Note: the PDK is modified. The flow below ran on IHP SG13G2 with a modified .lib file, in which the cells' delays, pin capacitances and power were randomly rescaled. The results are therefore not those of the original IHP SG13G2. The other PDK files (.lef, .gds, wire RC) are unchanged.

==> src/rtl/gates_pkg.sv <==
// Shared constants and state type for the gate-reduction blocks.
package gates_pkg;

    localparam int Y_AND  = 0;
    localparam int Y_NAND = 1;
    localparam int Y_OR   = 2;
    localparam int Y_NOR  = 3;
    localparam int Y_XOR  = 4;
    localparam int Y_XNOR = 5;
    localparam int Y_W    = 6;

    typedef enum logic {
        ACCUM = 1'b0,
        HOLD  = 1'b1
    } state_e;

endpackage

==> src/rtl/gates_reduce_word.sv <==
// Combinational AND/OR/XOR reduction of a single WIDTH-bit word.
module gates_reduce_word #(
    parameter int WIDTH = 8
) (
    input  logic [WIDTH-1:0] data,
    output logic             red_and,
    output logic             red_or,
    output logic             red_xor
);

    assign red_and = &data;
    assign red_or  = |data;
    assign red_xor = ^data;

endmodule

==> src/rtl/gates_reduce_stream.sv <==
// Accumulates AND/OR/XOR reductions over a multi-beat packet and presents
// the six results plus a saturating beat count through a registered handshake.
module gates_reduce_stream
    import gates_pkg::*;
#(
    parameter int WIDTH   = 8,
    parameter int COUNT_W = 8
) (
    input  logic               clk,
    input  logic               rst,
    input  logic               in_valid,
    output logic               in_ready,
    input  logic [WIDTH-1:0]   in_data,
    input  logic               in_last,
    output logic               out_valid,
    input  logic               out_ready,
    output logic [Y_W-1:0]     out_y,
    output logic [COUNT_W-1:0] out_beats
);

    state_e               state_q, state_d;
    logic                 and_acc_q, and_acc_d;
    logic                 or_acc_q, or_acc_d;
    logic                 xor_acc_q, xor_acc_d;
    logic [COUNT_W-1:0]   beat_cnt_q, beat_cnt_d;
    logic [Y_W-1:0]       out_y_q, out_y_d;
    logic [COUNT_W-1:0]   out_beats_q, out_beats_d;

    logic                 w_and, w_or, w_xor;
    logic                 and_nxt, or_nxt, xor_nxt;
    logic [COUNT_W-1:0]   cnt_nxt;
    logic                 accept;

    gates_reduce_word #(.WIDTH(WIDTH)) u_word (
        .data    (in_data),
        .red_and (w_and),
        .red_or  (w_or),
        .red_xor (w_xor)
    );

    assign out_valid = (state_q == HOLD);
    assign in_ready  = !out_valid || out_ready;
    assign accept    = in_valid && in_ready;
    assign out_y     = out_y_q;
    assign out_beats = out_beats_q;

    // Accumulator values including the beat currently offered.
    assign and_nxt = and_acc_q & w_and;
    assign or_nxt  = or_acc_q | w_or;
    assign xor_nxt = xor_acc_q ^ w_xor;
    assign cnt_nxt = (beat_cnt_q == {COUNT_W{1'b1}}) ? beat_cnt_q
                                                     : beat_cnt_q + COUNT_W'(1);

    always_comb begin
        state_d     = state_q;
        and_acc_d   = and_acc_q;
        or_acc_d    = or_acc_q;
        xor_acc_d   = xor_acc_q;
        beat_cnt_d  = beat_cnt_q;
        out_y_d     = out_y_q;
        out_beats_d = out_beats_q;

        if (state_q == HOLD && out_ready) begin
            state_d = ACCUM;
        end

        if (accept) begin
            if (in_last) begin
                out_y_d[Y_AND]  = and_nxt;
                out_y_d[Y_NAND] = ~and_nxt;
                out_y_d[Y_OR]   = or_nxt;
                out_y_d[Y_NOR]  = ~or_nxt;
                out_y_d[Y_XOR]  = xor_nxt;
                out_y_d[Y_XNOR] = ~xor_nxt;
                out_beats_d     = cnt_nxt;
                and_acc_d       = 1'b1;
                or_acc_d        = 1'b0;
                xor_acc_d       = 1'b0;
                beat_cnt_d      = '0;
                // A consume on this same edge is overridden: new result replaces old.
                state_d         = HOLD;
            end else begin
                and_acc_d  = and_nxt;
                or_acc_d   = or_nxt;
                xor_acc_d  = xor_nxt;
                beat_cnt_d = cnt_nxt;
            end
        end
    end

    always_ff @(posedge clk or posedge rst) begin
        if (rst) begin
            state_q     <= ACCUM;
            and_acc_q   <= 1'b1;
            or_acc_q    <= 1'b0;
            xor_acc_q   <= 1'b0;
            beat_cnt_q  <= '0;
            out_y_q     <= '0;
            out_beats_q <= '0;
        end else begin
            state_q     <= state_d;
            and_acc_q   <= and_acc_d;
            or_acc_q    <= or_acc_d;
            xor_acc_q   <= xor_acc_d;
            beat_cnt_q  <= beat_cnt_d;
            out_y_q     <= out_y_d;
            out_beats_q <= out_beats_d;
        end
    end

endmodule

==> config.mk <==
export PLATFORM = ihp-sg13g2
export DESIGN_NAME = gates_reduce_stream
export DESIGN_NICKNAME = d
export VERILOG_FILES = /design/src/rtl/gates_pkg.sv /design/src/rtl/gates_reduce_word.sv /design/src/rtl/gates_reduce_stream.sv
export SDC_FILE = /design/constraint.sdc
export NUM_CORES = 1
export LEC_CHECK = 0
export BUFFER_PORTS_ARGS = -buffer_cell sg13g2_buf_4
export CORE_MARGIN = 25
export CORE_UTILIZATION = 45
export DETAILED_ROUTE_END_ITERATION = 16
export HOLD_SLACK_MARGIN = 0.03
export LIB_FILES = /design/modified/sg13g2_stdcell_typ_1p20V_25C.lib
export PLACE_DENSITY = 0.68
export SYNTH_ARGS = -nofsm -noshare
export SYNTH_HDL_FRONTEND = slang
export SYNTH_HIERARCHICAL = 1
export SYNTH_SLANG_ARGS = --single-unit
==> constraint.sdc <==
create_clock -name clk -period 0.9 [get_ports clk]
set_input_delay 0.09 -clock clk [delete_from_list [all_inputs] [get_ports clk]]
set_output_delay 0.09 -clock clk [all_outputs]
set_load 0.005 [all_outputs]
==> ihp-sg13g2_excerpts/config.mk <==
# Some lines of ihp-sg13g2/config.mk
# The design's config.mk overrides what is set with ?=.
export DONT_USE_CELLS += \
sg13g2_lgcp_1 \
sg13g2_sighold \
sg13g2_slgcp_1 \
sg13g2_dfrbp_2
export IO_PLACER_V ?= Metal2
export IO_PLACER_H ?= Metal3
export MIN_ROUTING_LAYER    ?= Metal2
export MAX_ROUTING_LAYER    ?= Metal5
==> ihp-sg13g2_excerpts/tech.lef <==
# Some lines of ihp-sg13g2/lef/sg13g2_tech.lef
LAYER Metal2
  TYPE ROUTING ;
  DIRECTION VERTICAL ;
  PITCH 0.48 ;
  WIDTH 0.20 ;
END Metal2
LAYER Metal3
  TYPE ROUTING ;
  DIRECTION HORIZONTAL ;
  PITCH 0.42 ;
  WIDTH 0.20 ;
END Metal3
LAYER Metal4
  TYPE ROUTING ;
  DIRECTION VERTICAL ;
  PITCH 0.48 ;
  WIDTH 0.20 ;
END Metal4
LAYER Metal5
  TYPE ROUTING ;
  DIRECTION HORIZONTAL ;
  PITCH 0.42 ;
  WIDTH 0.20 ;
END Metal5
# Some lines of ihp-sg13g2/lef/sg13g2_stdcell.lef
SITE CoreSite
  CLASS CORE ;
  SIZE 0.48 BY 3.78 ;
END CoreSite
==> ihp-sg13g2_excerpts/setRC.tcl <==
# Some lines of ihp-sg13g2/setRC.tcl
# kohm/um and pF/um, for estimates until the routed wires are extracted.
set_layer_rc -layer Metal2 -resistance 2.53519E-03 -capacitance 1.69121E-04
set_layer_rc -layer Metal3 -resistance 1.54329E-03 -capacitance 1.82832E-04
set_layer_rc -layer Metal4 -resistance 6.31424E-04 -capacitance 1.66454E-04
set_layer_rc -layer Metal5 -resistance 6.84051E-04 -capacitance 8.57431E-05
set_wire_rc -signal -resistance 2.07259E-03 -capacitance 1.73072E-04
set_wire_rc -clock -resistance 2.48603E-03 -capacitance 1.44812E-04
==> ihp-sg13g2_excerpts/modified/cells.lib <==
/* modified .lib: these are not the original PDK's values */
/* Excerpt of the modified library that the flow read. Cells: for some kinds of gate, the type with
   the most total area after synthesis of run 1. Some cells of the worst setup path after layout of
   run 1 are included. Delay tables are given for some arcs of that path, cut to the rows and
   columns near its slews and loads. Further tables are examples, with their first few index points
   only. Other cells, attributes and tables are omitted. */
/* /design/modified/sg13g2_stdcell_typ_1p20V_25C.lib (modified) */
library (sg13g2_stdcell_typ_1p20V_25C) {
  delay_model : table_lookup;
  capacitive_load_unit (1,pf);
  leakage_power_unit : "1pW";
  time_unit : "1ns";
  voltage_unit : "1V";
  nom_voltage : 1.2;
  power_lut_template (POWER_7x7ds1) {
    variable_1 : input_transition_time;
    variable_2 : total_output_net_capacitance;
  }
  lu_table_template (TIMING_DELAY_7x7ds1) {
    variable_1 : input_net_transition;
    variable_2 : total_output_net_capacitance;
  }
  power_lut_template (passive_POWER_7x1ds1) {
    variable_1 : input_transition_time;
  }
  cell (sg13g2_a21oi_1) {
    area : 9.072;
    cell_leakage_power : 190.032;
    pin (Y) {
      direction : "output";
      function : "!((A1*A2)+B1)";
      timing () {
        related_pin : "A1";
        timing_sense : negative_unate;
        timing_type : combinational;
        cell_rise (TIMING_DELAY_7x7ds1) {
          index_1 ("0.0186, 0.0966, 0.174");
          index_2 ("0.001, 0.0234");
          values ( \
            "0.0342444, 0.130453", \
            "0.0530329, 0.154148", \
            "0.0633177, 0.17407" \
          );
        }
      }
      internal_power () {
        related_pin : "B1";
        rise_power (POWER_7x7ds1) {
          index_1 ("0.0186, 0.0966");
          index_2 ("0.001, 0.0234");
          values ( \
            "0.00229297, 0.00275047", \
            "0.00223219, 0.00249601" \
          );
        }
      }
    }
    pin (A1) {
      direction : "input";
      capacitance : 0.00217002;
      rise_capacitance : 0.00214986;
      fall_capacitance : 0.00219018;
    }
    pin (A2) {
      direction : "input";
      capacitance : 0.00219563;
      rise_capacitance : 0.00222899;
      fall_capacitance : 0.00216228;
    }
    pin (B1) {
      direction : "input";
      capacitance : 0.00207237;
      rise_capacitance : 0.00212314;
      fall_capacitance : 0.00202161;
    }
  }
  cell (sg13g2_and2_1) {
    area : 9.072;
    cell_leakage_power : 172.013;
    pin (X) {
      direction : "output";
      function : "(A*B)";
    }
    pin (A) {
      direction : "input";
      capacitance : 0.00239001;
      rise_capacitance : 0.00239171;
      fall_capacitance : 0.0023883;
    }
    pin (B) {
      direction : "input";
      capacitance : 0.00238395;
      rise_capacitance : 0.00243413;
      fall_capacitance : 0.00233378;
    }
  }
  cell (sg13g2_and4_1) {
    area : 14.5152;
    pin (X) {
      direction : "output";
      function : "(A*B*C*D)";
      timing () {
        related_pin : "D";
        timing_sense : positive_unate;
        timing_type : combinational;
        cell_rise (TIMING_DELAY_7x7ds1) {
          index_1 ("0.0966, 0.174, 0.3294");
          index_2 ("0.001, 0.0234");
          values ( \
            "0.113981, 0.170577", \
            "0.12794, 0.185247", \
            "0.149401, 0.208551" \
          );
        }
      }
    }
    pin (A) {
      direction : "input";
      capacitance : 0.00222758;
      rise_capacitance : 0.00221502;
      fall_capacitance : 0.00224015;
    }
    pin (B) {
      direction : "input";
      capacitance : 0.00234604;
      rise_capacitance : 0.00237844;
      fall_capacitance : 0.00231363;
    }
    pin (C) {
      direction : "input";
      capacitance : 0.00234172;
      rise_capacitance : 0.00238287;
      fall_capacitance : 0.00230057;
    }
    pin (D) {
      direction : "input";
      capacitance : 0.0023492;
      rise_capacitance : 0.00239923;
      fall_capacitance : 0.00229916;
    }
  }
  cell (sg13g2_buf_1) {
    area : 7.2576;
    pin (X) {
      direction : "output";
      function : "A";
      timing () {
        related_pin : "A";
        timing_sense : positive_unate;
        timing_type : combinational;
        cell_rise (TIMING_DELAY_7x7ds1) {
          index_1 ("0.0186, 0.0966, 0.174");
          index_2 ("0.001, 0.0234, 0.039");
          values ( \
            "0.0477129, 0.110702, 0.152535", \
            "0.0796553, 0.143259, 0.18516", \
            "0.0996365, 0.163948, 0.205769" \
          );
        }
      }
    }
    pin (A) {
      direction : "input";
      capacitance : 0.00185598;
      rise_capacitance : 0.00188004;
      fall_capacitance : 0.00183192;
    }
  }
  cell (sg13g2_buf_2) {
    area : 9.072;
    cell_leakage_power : 257.794;
    pin (X) {
      direction : "output";
      function : "A";
    }
    pin (A) {
      direction : "input";
      capacitance : 0.00214779;
      rise_capacitance : 0.00218366;
      fall_capacitance : 0.00211193;
    }
  }
  cell (sg13g2_dfrbpq_1) {
    area : 48.9888;
    cell_leakage_power : 1036.35;
    pin (Q) {
      direction : "output";
      function : "IQ";
      timing () {
        related_pin : "CLK";
        timing_sense : non_unate;
        timing_type : rising_edge;
        cell_rise (TIMING_DELAY_7x7ds1) {
          index_1 ("0.0186, 0.0966");
          index_2 ("0.001, 0.0234, 0.039");
          values ( \
            "0.128176, 0.181676, 0.217195", \
            "0.158984, 0.212956, 0.24857" \
          );
        }
      }
    }
    pin (CLK) {
      direction : "input";
      capacitance : 0.00274198;
      rise_capacitance : 0.00293966;
      fall_capacitance : 0.00251136;
      internal_power () {
        rise_power (passive_POWER_7x1ds1) {
          index_1 ("0.0186, 0.0966");
          values ( \
            "0.00927931, 0.00895482" \
          );
        }
      }
    }
    pin (D) {
      direction : "input";
      capacitance : 0.00140542;
      rise_capacitance : 0.00139543;
      fall_capacitance : 0.00141542;
    }
    pin (RESET_B) {
      direction : "input";
      capacitance : 0.00503579;
      rise_capacitance : 0.00504562;
      fall_capacitance : 0.0050276;
    }
    ff (IQ,IQN) {
      clear : "RESET_B'";
      clocked_on : "CLK";
      next_state : "D";
    }
  }
  cell (sg13g2_inv_1) {
    area : 5.4432;
    cell_leakage_power : 94.5048;
    pin (Y) {
      direction : "output";
      function : "!(A)";
      timing () {
        related_pin : "A";
        timing_sense : negative_unate;
        timing_type : combinational;
        cell_rise (TIMING_DELAY_7x7ds1) {
          index_1 ("0.0186, 0.0966, 0.174");
          index_2 ("0.001, 0.0234");
          values ( \
            "0.0166574, 0.0687665", \
            "0.0322651, 0.103177", \
            "0.040062, 0.130434" \
          );
        }
      }
    }
    pin (A) {
      direction : "input";
      capacitance : 0.0029248;
      rise_capacitance : 0.00297758;
      fall_capacitance : 0.00287202;
    }
  }
  cell (sg13g2_mux2_1) {
    area : 18.144;
    cell_leakage_power : 527.165;
    pin (X) {
      direction : "output";
      function : "(!S*A0)+(S*A1)";
      timing () {
        related_pin : "A0";
        timing_sense : positive_unate;
        timing_type : combinational;
        cell_fall (TIMING_DELAY_7x7ds1) {
          index_1 ("0.0186, 0.0966");
          index_2 ("0.001, 0.0234");
          values ( \
            "0.0553957, 0.0978211", \
            "0.0734063, 0.116453" \
          );
        }
      }
      internal_power () {
        related_pin : "S";
        rise_power (POWER_7x7ds1) {
          index_1 ("0.0186, 0.0966");
          index_2 ("0.001, 0.0234");
          values ( \
            "0.0136152, 0.0141861", \
            "0.0134781, 0.0140201" \
          );
        }
      }
    }
    pin (A0) {
      direction : "input";
      capacitance : 0.00233566;
      rise_capacitance : 0.00237133;
      fall_capacitance : 0.00229999;
    }
    pin (A1) {
      direction : "input";
      capacitance : 0.00242307;
      rise_capacitance : 0.0024586;
      fall_capacitance : 0.00238755;
    }
    pin (S) {
      direction : "input";
      capacitance : 0.00424226;
      rise_capacitance : 0.00428114;
      fall_capacitance : 0.00420339;
    }
  }
  cell (sg13g2_nand2_1) {
    area : 7.2576;
    cell_leakage_power : 173.866;
    pin (Y) {
      direction : "output";
      function : "!(A*B)";
    }
    pin (A) {
      direction : "input";
      capacitance : 0.00230874;
      rise_capacitance : 0.00234211;
      fall_capacitance : 0.00227538;
    }
    pin (B) {
      direction : "input";
      capacitance : 0.0023825;
      rise_capacitance : 0.00247682;
      fall_capacitance : 0.00228816;
    }
  }
  cell (sg13g2_nand4_1) {
    area : 10.8864;
    pin (Y) {
      direction : "output";
      function : "!(A*B*C*D)";
      timing () {
        related_pin : "C";
        timing_sense : negative_unate;
        timing_type : combinational;
        cell_fall (TIMING_DELAY_7x7ds1) {
          index_1 ("0.0966, 0.174");
          index_2 ("0.001, 0.0234");
          values ( \
            "0.100646, 0.275618", \
            "0.117852, 0.300643" \
          );
        }
      }
    }
    pin (A) {
      direction : "input";
      capacitance : 0.00229682;
      rise_capacitance : 0.00232198;
      fall_capacitance : 0.00227166;
    }
    pin (B) {
      direction : "input";
      capacitance : 0.00240827;
      rise_capacitance : 0.00248558;
      fall_capacitance : 0.00233095;
    }
    pin (C) {
      direction : "input";
      capacitance : 0.00242326;
      rise_capacitance : 0.00251074;
      fall_capacitance : 0.00233578;
    }
    pin (D) {
      direction : "input";
      capacitance : 0.00239947;
      rise_capacitance : 0.00249702;
      fall_capacitance : 0.00230194;
    }
  }
  cell (sg13g2_nor2_1) {
    area : 7.2576;
    cell_leakage_power : 130.19;
    pin (Y) {
      direction : "output";
      function : "!(A+B)";
      timing () {
        related_pin : "A";
        timing_sense : negative_unate;
        timing_type : combinational;
        cell_rise (TIMING_DELAY_7x7ds1) {
          index_1 ("0.0186, 0.0966");
          index_2 ("0.001, 0.0234, 0.039");
          values ( \
            "0.0285246, 0.117584, 0.178633", \
            "0.0446152, 0.138747, 0.200002" \
          );
        }
      }
    }
    pin (A) {
      direction : "input";
      capacitance : 0.00231092;
      rise_capacitance : 0.00228926;
      fall_capacitance : 0.00233258;
    }
    pin (B) {
      direction : "input";
      capacitance : 0.00221849;
      rise_capacitance : 0.00227451;
      fall_capacitance : 0.00216246;
    }
  }
  cell (sg13g2_o21ai_1) {
    area : 9.072;
    cell_leakage_power : 217.821;
    pin (Y) {
      direction : "output";
      function : "!((A1+A2)*B1)";
      timing () {
        related_pin : "A2";
        timing_sense : negative_unate;
        timing_type : combinational;
        cell_rise (TIMING_DELAY_7x7ds1) {
          index_1 ("0.0186, 0.0966");
          index_2 ("0.001, 0.0234");
          values ( \
            "0.0444477, 0.164437", \
            "0.066802, 0.191514" \
          );
        }
      }
    }
    pin (A1) {
      direction : "input";
      capacitance : 0.00306811;
      rise_capacitance : 0.0031524;
      fall_capacitance : 0.00298382;
    }
    pin (A2) {
      direction : "input";
      capacitance : 0.00303995;
      rise_capacitance : 0.00321006;
      fall_capacitance : 0.00286983;
    }
    pin (B1) {
      direction : "input";
      capacitance : 0.00292076;
      rise_capacitance : 0.00300265;
      fall_capacitance : 0.00283887;
    }
  }
  cell (sg13g2_or2_1) {
    area : 9.072;
    cell_leakage_power : 220.598;
    pin (X) {
      direction : "output";
      function : "(A+B)";
      timing () {
        related_pin : "A";
        timing_sense : positive_unate;
        timing_type : combinational;
        cell_rise (TIMING_DELAY_7x7ds1) {
          index_1 ("0.0186, 0.0966, 0.174");
          index_2 ("0.001, 0.0234");
          values ( \
            "0.037202, 0.0807451", \
            "0.0617301, 0.105618", \
            "0.077548, 0.12201" \
          );
        }
      }
    }
    pin (A) {
      direction : "input";
      capacitance : 0.00244406;
      rise_capacitance : 0.00243471;
      fall_capacitance : 0.00245341;
    }
    pin (B) {
      direction : "input";
      capacitance : 0.00227415;
      rise_capacitance : 0.00232547;
      fall_capacitance : 0.00222282;
    }
  }
  cell (sg13g2_xnor2_1) {
    area : 14.5152;
    cell_leakage_power : 342.79;
    pin (Y) {
      direction : "output";
      function : "!(A^B)";
      timing () {
        related_pin : "A";
        timing_sense : non_unate;
        timing_type : combinational;
        cell_rise (TIMING_DELAY_7x7ds1) {
          index_1 ("0.0186, 0.0966");
          index_2 ("0.001, 0.0234");
          values ( \
            "0.0380773, 0.13049", \
            "0.0573565, 0.153008" \
          );
        }
      }
    }
    pin (A) {
      direction : "input";
      capacitance : 0.00455365;
      rise_capacitance : 0.00458053;
      fall_capacitance : 0.00452677;
    }
    pin (B) {
      direction : "input";
      capacitance : 0.00412153;
      rise_capacitance : 0.00413878;
      fall_capacitance : 0.00410428;
    }
  }
}
(results with the modified .lib)
### Word-level counts from Yosys, hierarchy flattened

Index checks and enable logic that the tools add are counted.
Widths: inputs -> output; s select.

* register bits: 26
* input bits: 13
* output and inout port bits: 16
* logic and storage cells: 31

* add/sub/neg operators: 1
* equal/unequal tests: 1
* muxes and demuxes: 8
* bitwise operators: 6
* reductions and logical operators: 8

Operator list (number)
* $mux 8: 2
* $add 8x1->8 const B: 1
* $eq 8x8->1 const B: 1
* $reduce_and 8->1: 1
* $reduce_or 8->1: 1
* $reduce_xor 8->1: 1
* $mux 1: 6
* $not 1->1: 3
* $logic_and 1x1->1: 2
* $reduce_and 2->1: 1
* $and 1x1->1: 1
* $logic_not 1->1: 1
* $logic_or 1x1->1: 1
* $or 1x1->1: 1
* $xor 1x1->1: 1

### Longest topological paths before layout

Gate-level depths: netlist of run 1.

* depth after elaboration: 4
* depth in mapped cells: 6
* mapped depth without buffers: 6

### Modules after synthesis

The synthesis of run 1 kept the hierarchy.

By module, submodules not included
* gates_reduce_stream: instances 1, cells each 120, area an instance 2220.8 um^2, seq. area each 1273.7 um^2
* gates_reduce_word: instances 1, cells each 13, area an instance 159.7 um^2, seq. area each 0.0 um^2

### Worst setup path before layout of run 1

Ideal clock, no wire load.

* path kind: flip-flop to flip-flop
* start: reg beat_cnt_q[0]
* end: reg beat_cnt_q[4]
* setup time: 0.107 ns
* arrival time: 0.626 ns
* data required time: 0.793 ns
* slack: 0.167 ns
* stages on the path, launching flop included: 7
* buffers on the path: 2
* period minus slack after synthesis: 0.733 ns
* cells stage by stage: dfrbpq_1 > and4_1 > buf_8 > nand3_1 > buf_4 > and3_1 > a221oi_1

* cells in the longest elaborated chain, start to end: 3
* elaborated cells between the ends (all ways): 4
* classes of those cells: add/sub (1); eq/ne (1); mux (2)

Ends and longest elaborated chain
* from (decl): RTL line gates_reduce_stream.sv:25 `logic [COUNT_W-1:0] beat_cnt_q, beat_cnt_d;`
* from (signal assigned): RTL line gates_reduce_stream.sv:105 `beat_cnt_q <= beat_cnt_d;`
* $add 8x1->8 / $eq 8x8->1 (equally long branches): RTL line gates_reduce_stream.sv:52, gates_reduce_stream.sv:51
* $mux 8 *: RTL line gates_reduce_stream.sv:51 `assign cnt_nxt = (beat_cnt_q == {COUNT_W{1'b1}}) ? beat_cnt_q`
* $mux 8 *: RTL line gates_reduce_stream.sv:68 `if (in_last) begin`

Mark *: on every way between the ends. The rest lies on a longest branch, timed or not.
A chain may end at the register's enable or synchronous reset.

### Worst setup path in the final report of run 1

* start: reg beat_cnt_q[0]
* end: reg beat_cnt_q[6]

The elaborated chain is that of the path after synthesis.

### The excerpt's cells in the synthesized netlist of run 1

Cells by type
* dfrbpq_1: number 26, total area 1273.7 um^2
* a21oi_1: number 20, total area 181.4 um^2
* mux2_1: number 6, total area 108.9 um^2
* xnor2_1: number 7, total area 101.6 um^2
* nor2_1: number 9, total area 65.3 um^2
* and2_1: number 7, total area 63.5 um^2
* nand2_1: number 7, total area 50.8 um^2
* o21ai_1: number 5, total area 45.4 um^2
* nand4_1: number 4, total area 43.5 um^2
* buf_2: number 4, total area 36.3 um^2
* inv_1: number 6, total area 32.7 um^2
* and4_1: number 1, total area 14.5 um^2
* or2_1: number 1, total area 9.1 um^2
* buf_1: number 1, total area 7.3 um^2
* types not in the excerpt (13): number 29, total area 346.5 um^2
* all cells: number 133, total area 2380.5 um^2

### Slew, load and delay along the final worst setup path of run 1

Loads are pin plus wire capacitance. Wire resistance can move a delay away from a plain table lookup.

* path kind: flip-flop to flip-flop
* clock arrival at the launching flip-flop: 0.1786 ns

Arcs
* dfrbpq_1: arc CLK to Q, edge in and out rise to rise, input wire delay 0.0000 ns, input transition 0.0432 ns, fanout 8, load capacitance 0.0277 pF, cell delay 0.2010 ns
* and4_1: arc D to X, edge in and out rise to rise, input wire delay 0.0004 ns, input transition 0.0968 ns, fanout 2, load capacitance 0.0077 pF, cell delay 0.1308 ns
* buf_1: arc A to X, edge in and out rise to rise, input wire delay 0.0000 ns, input transition 0.0375 ns, fanout 8, load capacitance 0.0288 pF, cell delay 0.1329 ns
* nand4_1: arc C to Y, edge in and out rise to fall, input wire delay 0.0004 ns, input transition 0.1182 ns, fanout 1, load capacitance 0.0041 pF, cell delay 0.1299 ns
* mux2_1: arc A0 to X, edge in and out fall to fall, input wire delay 0.0000 ns, input transition 0.0842 ns, fanout 1, load capacitance 0.0048 pF, cell delay 0.0779 ns
* o21ai_1: arc A2 to Y, edge in and out fall to rise, input wire delay 0.0000 ns, input transition 0.0231 ns, fanout 1, load capacitance 0.0017 pF, cell delay 0.0495 ns

* arrival time: 0.9014 ns
* data required time: 0.9854 ns
* slack: 0.0840 ns

(results with the modified .lib)
==> metrics.md, run 1 <==
| Metric | Value |
|---|---|
| Row Count | `18` |
| Clock sinks | `26` |
| Max-fanout violation count | `0` |
| Mapped cell area | `approximately 2400 um2` |
| Share of cells above drive strength 1 | `a little over a fifth` |
| Top sig layer | `Metal4` |
| DIE WIDTH | `between 100 and 150 um` |
| GRT Resource Usage Total | `4.10%` |
| Most common cell after layout, fill and taps aside | `buf_4` |
| CTS tree | `done` |
| Routed Metal2 length | `2290 um` |
| Fill count | `266` |
| Reg-to-reg setup timing slack | `80 ps` |
| Worst Path Max Fanout | `8` |
| Iteration-0 DRC Markers | `39` |
| Die Y-Extent | `123 um` |
| Clk Latency, worst-skew pair | `about 180 ps` |
| Worst Max-Slew Pin Slew | `222 ps` |
| Worst r2r src | `beat_cnt_q[0]$_DFFE_PP0P_` |
| Type of the worst setup path | `register to register` |
| Unique masters post-synth | `27` |
| Register area share after synthesis | `53.5%` |
| Critical Path AT | `900 ps` |
| Register bit total from synthesis | `26` |
| Top cells by area in the synthesized netlist | `dfrbpq_1 54%, a21oi_1 7.6%, mux2_1 4.6%` |
| Critical Path RT | `between 900 and 1000 ps` |
| Overflow after GRT | `0` |
| TritonRoute pass-1 iters | `4` |
| Final core utilization | `around 59%` |
| Layout area overhead | `21.3%` |
| Capturing point of the worst reg2reg path | `beat_cnt_q[6]$_DFFE_PP0P_` |
| Routed length on Metal4 | `86 um` |
| Routed Wire Length | `4310 um` |
| Final setup fails | `0` |
| # Max-Cap Violations | `0` |
| Fmax | `1.23 GHz` |
| Post-synth top area cell | `dfrbpq_1` |
| H-tree depth | `2` |
| Vias in the first global route | `1115` |
| Clock transition at path regs | `50 ps` |
| Cell Count, Final, Fillers Out | `174` |
| Antenna cell count | `0` |
| Initial antenna violation count | `0` |
| GPL Wtd Cong | `0.470` |
| R2R depth | `5` |
| Final Max Slew Viols | `0` |
| Routed Antenna Nets | `0` |
| Final hold slack | `61.0 ps` |
| Min-Delay Path Depth | `2` |
| Metal3 wire len | `1940 um` |
| Leakage | `307 nW` |
| Mean Syn Cell Area | `approximately 18 um2` |
| Outcome | `finished, final reports clean` |
| Drt wl/cell | `24.8 um` |
| Fin crit share | `90.7%` |
| Hold-fix buffers, CTS | `0` |
| # IOs | `29` |
| Max VDD drop | `7.71 mV` |
| Startpoint Class | `register` |
| Nets | `187` |
| Worst Hold Class | `input pin to register` |
| Post-synthesis cell count | `133` |
| PortBufs | `28` |
| Share of the synthesized area in the top cell type | `53.5%` |
| CTS Buffer Depth | `2` |
| Placed Instances | `approximately 170` |
| Synthesized Nets | `146` |
| Register Area | `about 1300 um2` |
| Power Dens Cells | `between 800 and 900 nW/um2` |
| Root Buffer | `buf_4` |
| DR vias/cell | `6.14` |
| Initial Util | `48.6%` |
| Tap cells | `0` |
| Die area | `15100 um2` |
| Critical path capture point type | `register` |
| Multi-input gate area | `992 um2` |
| Hold_sp | `in_last` |
| Setup_tns | `0 ps` |
| Max-slew headroom | `91.1%` |
| DP Wirelength | `3440 um` |
| Hold path endpoint | `beat_cnt_q[6]$_DFFE_PP0P_` |
| Vias | `1069` |
| Synth Warn # | `4` |
| Core Region | `4900 um2` |
| Maximum number of pins on one net before global-route repair | `9` |
| Final Hold Vio Count | `0` |
| RSZ-0062 raised after global routing | `false` |
| Clock Skew | `2.30 ps` |
| Cts bufs inserted | `5` |
| Most frequent cells in the layout | `33 x buf_4, 26 x dfrbpq_1, 20 x a21oi_1` |
| DRC viols | `0` |
| Min Clock Period, post-route | `816 ps` |
| First-pass GRT wire length | `7010 um` |
## metrics by stage
step	total power [mW]	instance area (um2)	setup slack (ps)
finish	2.54	2890	84.0
global route	2.67	2890	32.4
CTS	2.56	2870	34.8
detailed placement	2.09	2790	65.6
global placement	2.06	2790	108
floorplan	1.82	2380	167
## critical path: stages, from the launching register on
cell	delay (ps)
dfrbpq_1	200
and4_1	130
buf_1	130
nand4_1	130
mux2_1	80
o21ai_1	50
## where the power goes
part / internal [mW] / total, mW / switching (mW)
combinational: 0.319 / 0.490 / 0.171
clock: 0.238 / 0.470 / 0.232
sequential: 1.50 / 1.58 / 0.0756
## area by class of cell
| class | count | share of cell area, % |
|---|---|---|
| multi-input combinational | 94 | 34.4 |
| timing repair buffer | 41 | 17.5 |
| inverter | 6 | 1.13 |
| sequential | 26 | 44.1 |
| clock buffer | 5 | 2.51 |
| clock inverter | 2 | 0.377 |
## how the worst max path moves through the flow
stage,startpoint,endpoint,slack (ps),cells past startpoint
2_1_floorplan,beat_cnt_q[0]$_DFFE_PP0P_,beat_cnt_q[4]$_DFFE_PP0P_,170,6
3_3_place_gp,beat_cnt_q[0]$_DFFE_PP0P_,beat_cnt_q[2]$_DFFE_PP0P_,110,4
3_5_place_dp,beat_cnt_q[0]$_DFFE_PP0P_,beat_cnt_q[2]$_DFFE_PP0P_,70,4
4_1_cts,beat_cnt_q[0]$_DFFE_PP0P_,beat_cnt_q[4]$_DFFE_PP0P_,30,4
5_1_grt,beat_cnt_q[0]$_DFFE_PP0P_,beat_cnt_q[6]$_DFFE_PP0P_,30,5
6_report,beat_cnt_q[0]$_DFFE_PP0P_,beat_cnt_q[6]$_DFFE_PP0P_,80,5
## per-layer routing
| metal | GRT usage (%) | up-vias |
|---|---|---|
| Metal5 | 0 | - |
| Metal4 | 0 | 0 |
| Metal3 | 6.66 | 16 |
| Metal2 | 10.1 | 482 |
| Metal1 | - | 571 |
## what timing repair did
action                     in CTS  in global routing
resized for setup               0                  0
setup endpoints to repair       0                  3
hold endpoints to repair        0                  0
setup buffers                   0                  2
## synth_stat cells
| cell | number |
|---|---|
| dfrbpq_1 | 26 |
| a21oi_1 | 20 |
| nor2_1 | 9 |
| and2_1 | 7 |
| nand2_1 | 7 |
| nor3_1 | 7 |
| xnor2_1 | 7 |
| inv_1 | 6 |
| mux2_1 | 6 |
| a21o_1 | 5 |
| o21ai_1 | 5 |
| buf_2 | 4 |
| nand4_1 | 4 |
| nand3_1 | 3 |
| a221oi_1 | 2 |
| and3_1 | 2 |
| nor2b_1 | 2 |
| nor4_1 | 2 |
| a22oi_1 | 1 |
| and4_1 | 1 |
| buf_1 | 1 |
| buf_4 | 1 |
| buf_8 | 1 |
| mux2_2 | 1 |
| nand2b_2 | 1 |
| or2_1 | 1 |
| xor2_1 | 1 |
## cell families (layout without fill, tap and decap cells)
group	count (synthesis)	after routing	share of synthesized area (%)
flip-flops	26	26	53.5
buffers and inverters	13	54	4.80
XOR/XNOR	8	8	4.88
multiplexers	7	7	5.41
AO/OA/AOI/OAI	33	33	13.9
AND/OR/NAND/NOR	46	46	17.5
## flip-flops by register name, summed over array words and instances, names as in the netlist
register / count
and_acc_q: 1
beat_cnt_q: 8
or_acc_q: 1
out_beats: 8
out_valid: 1
out_y: 6
xor_acc_q: 1
Power figures use the tool's default switching activity.
==> inputs of run 2 (changes only) <==
Settings changed: SYNTH_HIERARCHICAL 1 to not set.
(results with the modified .lib)
==> run 2 against run 1 <==
  * Cell count grew 0.57%
  * Clock power hardly changed
  * First-iteration DRC count grew 26%
  * Sequential share of layout area increased by 0.48 points
  * Sequential cell count is the same
  * Global-route usage about the same
  * Critical path depth unchanged
  * Combinational power fell by 19%
  * Area after synthesis up 2.3%
  * Die area is 1.4% higher
  * Count of clock-buffer cells in the layout did not move
  * Critical endpoint is now out_beats[6]$_DFFE_PP0P_
  * Largest cell class unchanged
==> metrics.md, run 2 <==
| Metric | Value |
|---|---|
| Power Dens Cells | `828 nW/um2 (was 878 nW/um2)` |
| Vias | `1050 (was 1069)` |
| Antenna cell count | `0 (unchanged)` |
| Clock transition at path regs | `50 ps (about the same)` |
| Placed Instances | `168 (was 165)` |
| Setup_tns | `0 ps (unchanged)` |
| Final Max Slew Viols | `0 (unchanged)` |
| Type of the worst setup path | `register to register (unchanged)` |
| Post-synthesis cell count | `139 (was 133)` |
| Post_cts resized | `0 (unchanged)` |
| Initial antenna violation count | `0 (unchanged)` |
| Startpoint Class | `register (unchanged)` |
| Unique masters post-synth | `28 (was 27)` |
| DRC viols | `0 (unchanged)` |
| H-tree depth | `2 (unchanged)` |
| Critical path capture point type | `register (unchanged)` |
| Die Y-Extent | `124 um (was 123 um)` |
| CTS Buffer Depth | `2 (unchanged)` |
| PortBufs | `28 (unchanged)` |
| Most common flop cell mapped by yosys | `dfrbpq_1 (unchanged)` |
| # IOs | `29 (unchanged)` |
| Worst Max-Slew Pin Slew | `226 ps (was 222 ps)` |
| Fill count | `296 (was 266)` |
| Root Buffer | `buf_4 (unchanged)` |
| Max-fanout violation count | `0 (unchanged)` |
| Initial Util | `46.5% (was 48.6%)` |
| Max incr delay on CP | `210 ps (was 200 ps)` |
| DIE WIDTH | `124 um (was 123 um)` |
| Reg-to-reg setup timing slack | `110 ps (was 80 ps)` |
| Drt wl/cell | `25.0 um (was 24.8 um)` |
| Max-slew headroom | `91.0% (was 91.1%)` |
| Fin crit share | `87.5% (was 90.7%)` |
| Nets | `188 (was 187)` |
| Post-CTS Setup Bufs | `0 (unchanged)` |
| Hold-fix buffers, CTS | `0 (unchanged)` |
| Share of cells above drive strength 1 | `20.6% (was 21.3%)` |
| Core Region | `5240 um2 (was 4900 um2)` |
| # Max-Cap Violations | `0 (unchanged)` |
| DP Wirelength | `3500 um (was 3440 um)` |
| Die area | `15300 um2 (was 15100 um2)` |
| Mapped cell area | `2430 um2 (was 2380 um2)` |
| Worst Hold Class | `input pin to register (unchanged)` |
| Register bit total from synthesis | `26 (unchanged)` |
| Outcome | `finished, final reports clean (unchanged)` |
| Vias in the first global route | `1071 (was 1115)` |
| Overflow after GRT | `0 (unchanged)` |
| Clk Latency, worst-skew pair | `180 ps (about the same)` |
| Top cells by area in the synthesized netlist | `dfrbpq_1 52%, a21oi_1 6.0%, o21ai_1 4.8% (was dfrbpq_1 54%, a21oi_1 7.6%, mux2_1 4.6%)` |
| Final Hold Vio Count | `0 (unchanged)` |
| Synthesized Nets | `152 (was 146)` |
| Most common cell after layout, fill and taps aside | `buf_4 (unchanged)` |
| Critical Path AT | `880 ps (was 900 ps)` |
| Tap cells | `0 (unchanged)` |
| Post-synth top area cell | `dfrbpq_1 (unchanged)` |
| Synth cell count leaders | `26 x dfrbpq_1, 16 x a21oi_1, 13 x o21ai_1 (was 26 x dfrbpq_1, 20 x a21oi_1, 9 x nor2_1)` |
| Register area share after synthesis | `52.3% (was 53.5%)` |
| CP Cell Sequence | `and4_1, and3_2, and3_1, nor3_1, a21o_1 (was and4_1, buf_1, nand4_1, mux2_1, o21ai_1)` |
| Routed Wire Length | `4370 um (was 4310 um)` |
| Maximum number of pins on one net before global-route repair | `9 (unchanged)` |
| CTS tree | `done (unchanged)` |
| Min Clock Period, post-route | `788 ps (was 816 ps)` |
| Cell Count, Final, Fillers Out | `175 (was 174)` |
| Critical Path RT | `990 ps (about the same)` |
| Most frequent cells in the layout | `33 x buf_4, 26 x dfrbpq_1, 16 x a21oi_1 (was 33 x buf_4, 26 x dfrbpq_1, 20 x a21oi_1)` |
| TritonRoute pass-1 iters | `4 (unchanged)` |
| Clock Skew | `2.95 ps (was 2.30 ps)` |
| Max stage delay cell, worst path | `dfrbpq_1 (unchanged)` |
| RSZ-0062 raised after global routing | `false (unchanged)` |
| Worst Path Max Fanout | `8 (unchanged)` |
| Mean Syn Cell Area | `17.5 um2 (was 17.9 um2)` |
| GRT Resource Usage Total | `4.10% (about the same)` |
| Layout area overhead | `17.3% (was 21.3%)` |
| Final setup fails | `0 (unchanged)` |
| Iteration-0 DRC Markers | `49 (was 39)` |
| Row Count | `19 (was 18)` |
| Leakage | `359 nW (was 307 nW)` |
| Clock sinks | `26 (unchanged)` |
| Buf+Inv Stages, Crit Path | `0 (was 1)` |
| Max VDD drop | `3.70 mV (was 7.71 mV)` |
| Cts bufs inserted | `5 (unchanged)` |
| Share of the synthesized area in the top cell type | `52.3% (was 53.5%)` |
| GPL Wtd Cong | `0.511 (was 0.470)` |
| DR vias/cell | `6.00 (was 6.14)` |
| First-pass GRT wire length | `7000 um (was 7010 um)` |
| Fmax | `1.27 GHz (was 1.23 GHz)` |
| Synth Warn # | `1 (was 4)` |
| Critical path's top delay family | `simple AND/OR/NAND/NOR gates (unchanged)` |
| Routed Antenna Nets | `0 (unchanged)` |
| Most frequent cell after synthesis | `dfrbpq_1 (unchanged)` |
-- run 2: cell count changes after synthesis, sizes merged, moves of 3 or more --
cell,previous run,this run
o21ai,5,13
mux2,7,1
a21oi,20,16
nor2,9,5
a21o,5,8
and2,7,4
nand2,7,10
-- run 2: final timing paths --
check / depth (start not counted) / to / from
worst max-delay path: 5 / out_beats[6]$_DFFE_PP0P_ / beat_cnt_q[1]$_DFFE_PP0P_
worst min-delay path: 3 / beat_cnt_q[0]$_DFFE_PP0P_ / in_last
worst max register to register: 5 / out_beats[6]$_DFFE_PP0P_ / beat_cnt_q[1]$_DFFE_PP0P_
worst min register to register: 2 / or_acc_q$_DFFE_PP0P_ / or_acc_q$_DFFE_PP0P_
max in group asynchronous: 3 / out_beats[1]$_DFFE_PP0P_ / rst
min in group asynchronous: 2 / out_y[3]$_DFFE_PP0P_ / rst
-- run 2: layout make-up --
class,instances,area (um2),area share (%)
Sequential cell,26,1270,44.6
Clock inverter,2,10.9,0.381
Multi-Input combinational cell,97,982,34.4
Clock buffer,5,72.6,2.54
Timing Repair Buffer,38,479,16.8
Inverter,7,38.1,1.33
-- run 2: stage by stage --
| stage | worst slack, ps | hold slack, ps | util [%] | cell area [um2] | power, mW |
|---|---|---|---|---|---|
| after floorplan | 149 | 196 | - | 2430 | 1.75 |
| after global placement | 133 | 206 | 52.9 | 2770 | 1.90 |
| after detailed placement | 83.8 | 209 | 52.9 | 2770 | 1.92 |
| after CTS | 122 | 92.3 | 54.5 | 2860 | 2.39 |
| after global routing | 31.1 | 93.7 | 54.5 | 2860 | 2.47 |
| final | 112 | 93.7 | 54.5 | 2860 | 2.36 |
-- run 2: worst min-delay path: stages --
cell and delay (ps):
buf_4 80, nor3_1 30, a21o_1 50
-- run 2: where the power goes --
group / switching, mW / internal (mW)
sequential: 0.0535 / 1.44
clock: 0.234 / 0.238
combinational: 0.149 / 0.246
-- run 2: kinds of logic (layout without fill, tap and decap cells) --
kind of cell / count (synthesis) / count (layout) / synth area share [%]
muxes: 1 / 1 / 0.745
buffers and inverters: 16 / 52 / 7.38
xor gates and xnor gates: 9 / 9 / 5.37
and+or+nand+nor: 49 / 49 / 18.8
DFF: 26 / 26 / 52.3
AOI/OAI and AO/OA: 38 / 38 / 15.4
-- run 2: metal layers --
layer	share of wire [%]	vias up	track usage, %	routed length (um)
Metal3	40	10	6.01	1750
Metal5	0	-	0	0
Metal1	-	572	-	-
Metal4	1.5	0	0	65
Metal2	59	468	11.0	2560
==> inputs of run 3 (changes only) <==
Settings changed: CAP_MARGIN set to 25, SETUP_SLACK_MARGIN set to 0.3.
(results with the modified .lib)
==> run 3 against run 2 <==
  * Hold slack gained 32 ps
  * Design area grew 16%
  * Clock skew grew 3.2 ps
  * Worst setup slack gained 90 ps
  * Power grew 5.4%
  * Largest power group unchanged
  * Global-route usage grew 0.50 points
  * Critical path depth grew 2
  * Combinational power grew 28%
  * Via count grew 20%
  * Non-clock buffer count grew 31
==> metrics.md, run 3 (synthesized netlist as in run 2, its figures left out) <==
| Metric | Value |
|---|---|
| Outcome | `finished, final reports clean (unchanged)` |
| Power Dens Cells | `755 nW/um2 (was 828 nW/um2)` |
| Die area | `15300 um2 (unchanged)` |
| Max incr delay on CP | `160 ps (was 210 ps)` |
| # Max-Cap Violations | `0 (unchanged)` |
| Worst Max-Slew Pin Slew | `174 ps (was 226 ps)` |
| GR Util Metal2 | `12.8% (was 11.0%)` |
| Startpoint Class | `register (unchanged)` |
| Clock Skew | `6.12 ps (was 2.95 ps)` |
| Fmax | `1.43 GHz (was 1.27 GHz)` |
| Row Count | `19 (unchanged)` |
| Leakage | `314 nW (was 359 nW)` |
| Clk Latency, worst-skew pair | `180 ps (about the same)` |
| Placed Instances | `170 (was 168)` |
| Initial Util | `46.5% (unchanged)` |
| Vias | `1264 (was 1050)` |
| Min Clock Period, post-route | `698 ps (was 788 ps)` |
| GPL Wtd Cong | `0.507 (was 0.511)` |
| Max-slew headroom | `93.0% (was 91.0%)` |
| Vias in the first global route | `1194 (was 1071)` |
| Fin crit share | `77.5% (was 87.5%)` |
| DIE WIDTH | `124 um (unchanged)` |
| TritonRoute pass-1 iters | `4 (unchanged)` |
| First-pass GRT wire length | `7840 um (was 7000 um)` |
| Antenna cell count | `0 (unchanged)` |
| Tap cells | `0 (unchanged)` |
| Final setup fails | `0 (unchanged)` |
| Max-fanout violation count | `0 (unchanged)` |
| H-tree depth | `2 (unchanged)` |
| Overflow after GRT | `0 (unchanged)` |
| Critical Path RT | `990 ps (about the same)` |
| Share of cells above drive strength 1 | `36.4% (was 20.6%)` |
| Busiest grt layer | `Metal2 (unchanged)` |
| Cell Count, Final, Fillers Out | `206 (was 175)` |
| Routed Wire Length | `5280 um (was 4370 um)` |
| DRC viols | `0 (unchanged)` |
| GRT Resource Usage Total | `4.60% (was 4.10%)` |
| Nets | `219 (was 188)` |
| Most frequent cells in the layout | `32 x buf_4, 31 x buf_1, 17 x dfrbpq_1 (was 33 x buf_4, 26 x dfrbpq_1, 16 x a21oi_1)` |
| # IOs | `29 (unchanged)` |
| Core Region | `5240 um2 (unchanged)` |
| Maximum number of pins on one net before global-route repair | `9 (unchanged)` |
| GRT Metal3 Usage | `6.34% (was 6.01%)` |
| Drt wl/cell | `25.6 um (was 25.0 um)` |
| Crit path setup slack, layout | `202 ps (was 112 ps)` |
| Max VDD drop | `7.35 mV (was 3.70 mV)` |
| Final Hold Vio Count | `0 (unchanged)` |
| DP Wirelength | `3580 um (was 3500 um)` |
| Final Max Slew Viols | `0 (unchanged)` |
| CP most frequent cell | `nand2_2` |
| CTS Buffer Depth | `2 (unchanged)` |
| CTS tree | `done (unchanged)` |
| Pre-CTS setup slack | `94.2 ps (was 83.8 ps)` |
| Setup_tns | `0 ps (unchanged)` |
| Initial antenna violation count | `0 (unchanged)` |
| Iteration-0 DRC Markers | `119 (was 49)` |
| Critical Path AT | `790 ps (was 880 ps)` |
| Max stage delay cell, worst path | `dfrbpq_2 (was dfrbpq_1)` |
| Clock transition at path regs | `50 ps (about the same)` |
| Metal4 usage | `0% (unchanged)` |
| Worst Hold Class | `input pin to register (unchanged)` |
| Cts bufs inserted | `5 (unchanged)` |
| Type of the worst setup path | `register to register (unchanged)` |
| PortBufs | `28 (unchanged)` |
| Routed Antenna Nets | `0 (unchanged)` |
| Critical path capture point type | `register (unchanged)` |
| CP Cell Sequence | `nand2b_2, and2_2, nand2_2, buf_8, buf_1, nand2_2, o21ai_1 (was and4_1, and3_2, and3_1, nor3_1, a21o_1)` |
| Worst Path Max Fanout | `7 (was 8)` |
| Layout area overhead | `35.5% (was 17.3%)` |
| RSZ-0062 raised after global routing | `true (was false)` |
| Die Y-Extent | `124 um (unchanged)` |
| Clock sinks | `26 (unchanged)` |
| Most common cell after layout, fill and taps aside | `buf_4 (unchanged)` |
| DR vias/cell | `6.14 (was 6.00)` |
| Root Buffer | `buf_4 (unchanged)` |
==> run 3: cell types whose count changed in the layout (fill, tap and decap cells not counted), sizes merged <==
cell	change
buf	+31
==> run 3: stage by stage <==
step	util [%]	power (mW)	hold WS, ps	instance area [um2]
6_report	63.0	2.49	125	3300
5_1_grt	63.0	2.60	108	3300
4_1_cts	59.1	2.44	132	3100
3_5_place_dp	53.4	1.92	204	2800
3_3_place_gp	53.4	1.91	205	2800
2_1_floorplan	-	1.77	196	2480
==> run 3: layout make-up <==
cell class,instances,area (um2)
fillers,250,1940
flip-flops and latches,26,1290
clock buffers,5,72.6
inverters,7,38.1
repair buffers,69,818
multi-input cells,97,1070
clock inverters,2,10.9
==> run 3: power breakdown <==
| group | internal [mW] | switching (mW) | total [mW] |
|---|---|---|---|
| Combinational | 0.312 | 0.194 | 0.506 |
| Sequential | 1.45 | 0.0545 | 1.50 |
| Clock | 0.239 | 0.244 | 0.483 |
==> run 3: critical path, delay by kind of cell, from the launching register on <==
family	cells	cell delay [ps]
buffers and inverters	2	170
AND/OR/NAND/NOR	4	240
AO/OA/AOI/OAI	1	30
flip-flops	1	160
==> run 3: timing repair <==
| action | in CTS | in global routing |
|---|---|---|
| pin swaps | 13 | 18 |
| gates resized for setup | 20 | 22 |
| setup endpoints to repair | 25 | 27 |
| hold buffers | 0 | 0 |
| setup buffers | 20 | 9 |
==> run 3: path summary, 6_finish.rpt <==
path	start	to	slack (ps)	cells past startpoint
setup / recovery	out_valid$_DFF_PP0_	out_beats[4]$_DFFE_PP0P_	200	7
hold / removal	in_valid	beat_cnt_q[0]$_DFFE_PP0P_	130	4
setup reg to reg	out_valid$_DFF_PP0_	out_beats[4]$_DFFE_PP0P_	200	7
hold reg to reg	out_y[2]$_DFFE_PP0P_	out_y[2]$_DFFE_PP0P_	230	2
max in group asynchronous	rst	out_beats[5]$_DFFE_PP0P_	470	3
min in group asynchronous	rst	out_valid$_DFF_PP0_	190	2
==> run 3: routing by layer <==
metal	vias to the layer above	wire [um]
Metal5	-	0
Metal4	0	348
Metal3	53	1980
Metal2	575	2950
Metal1	636	-
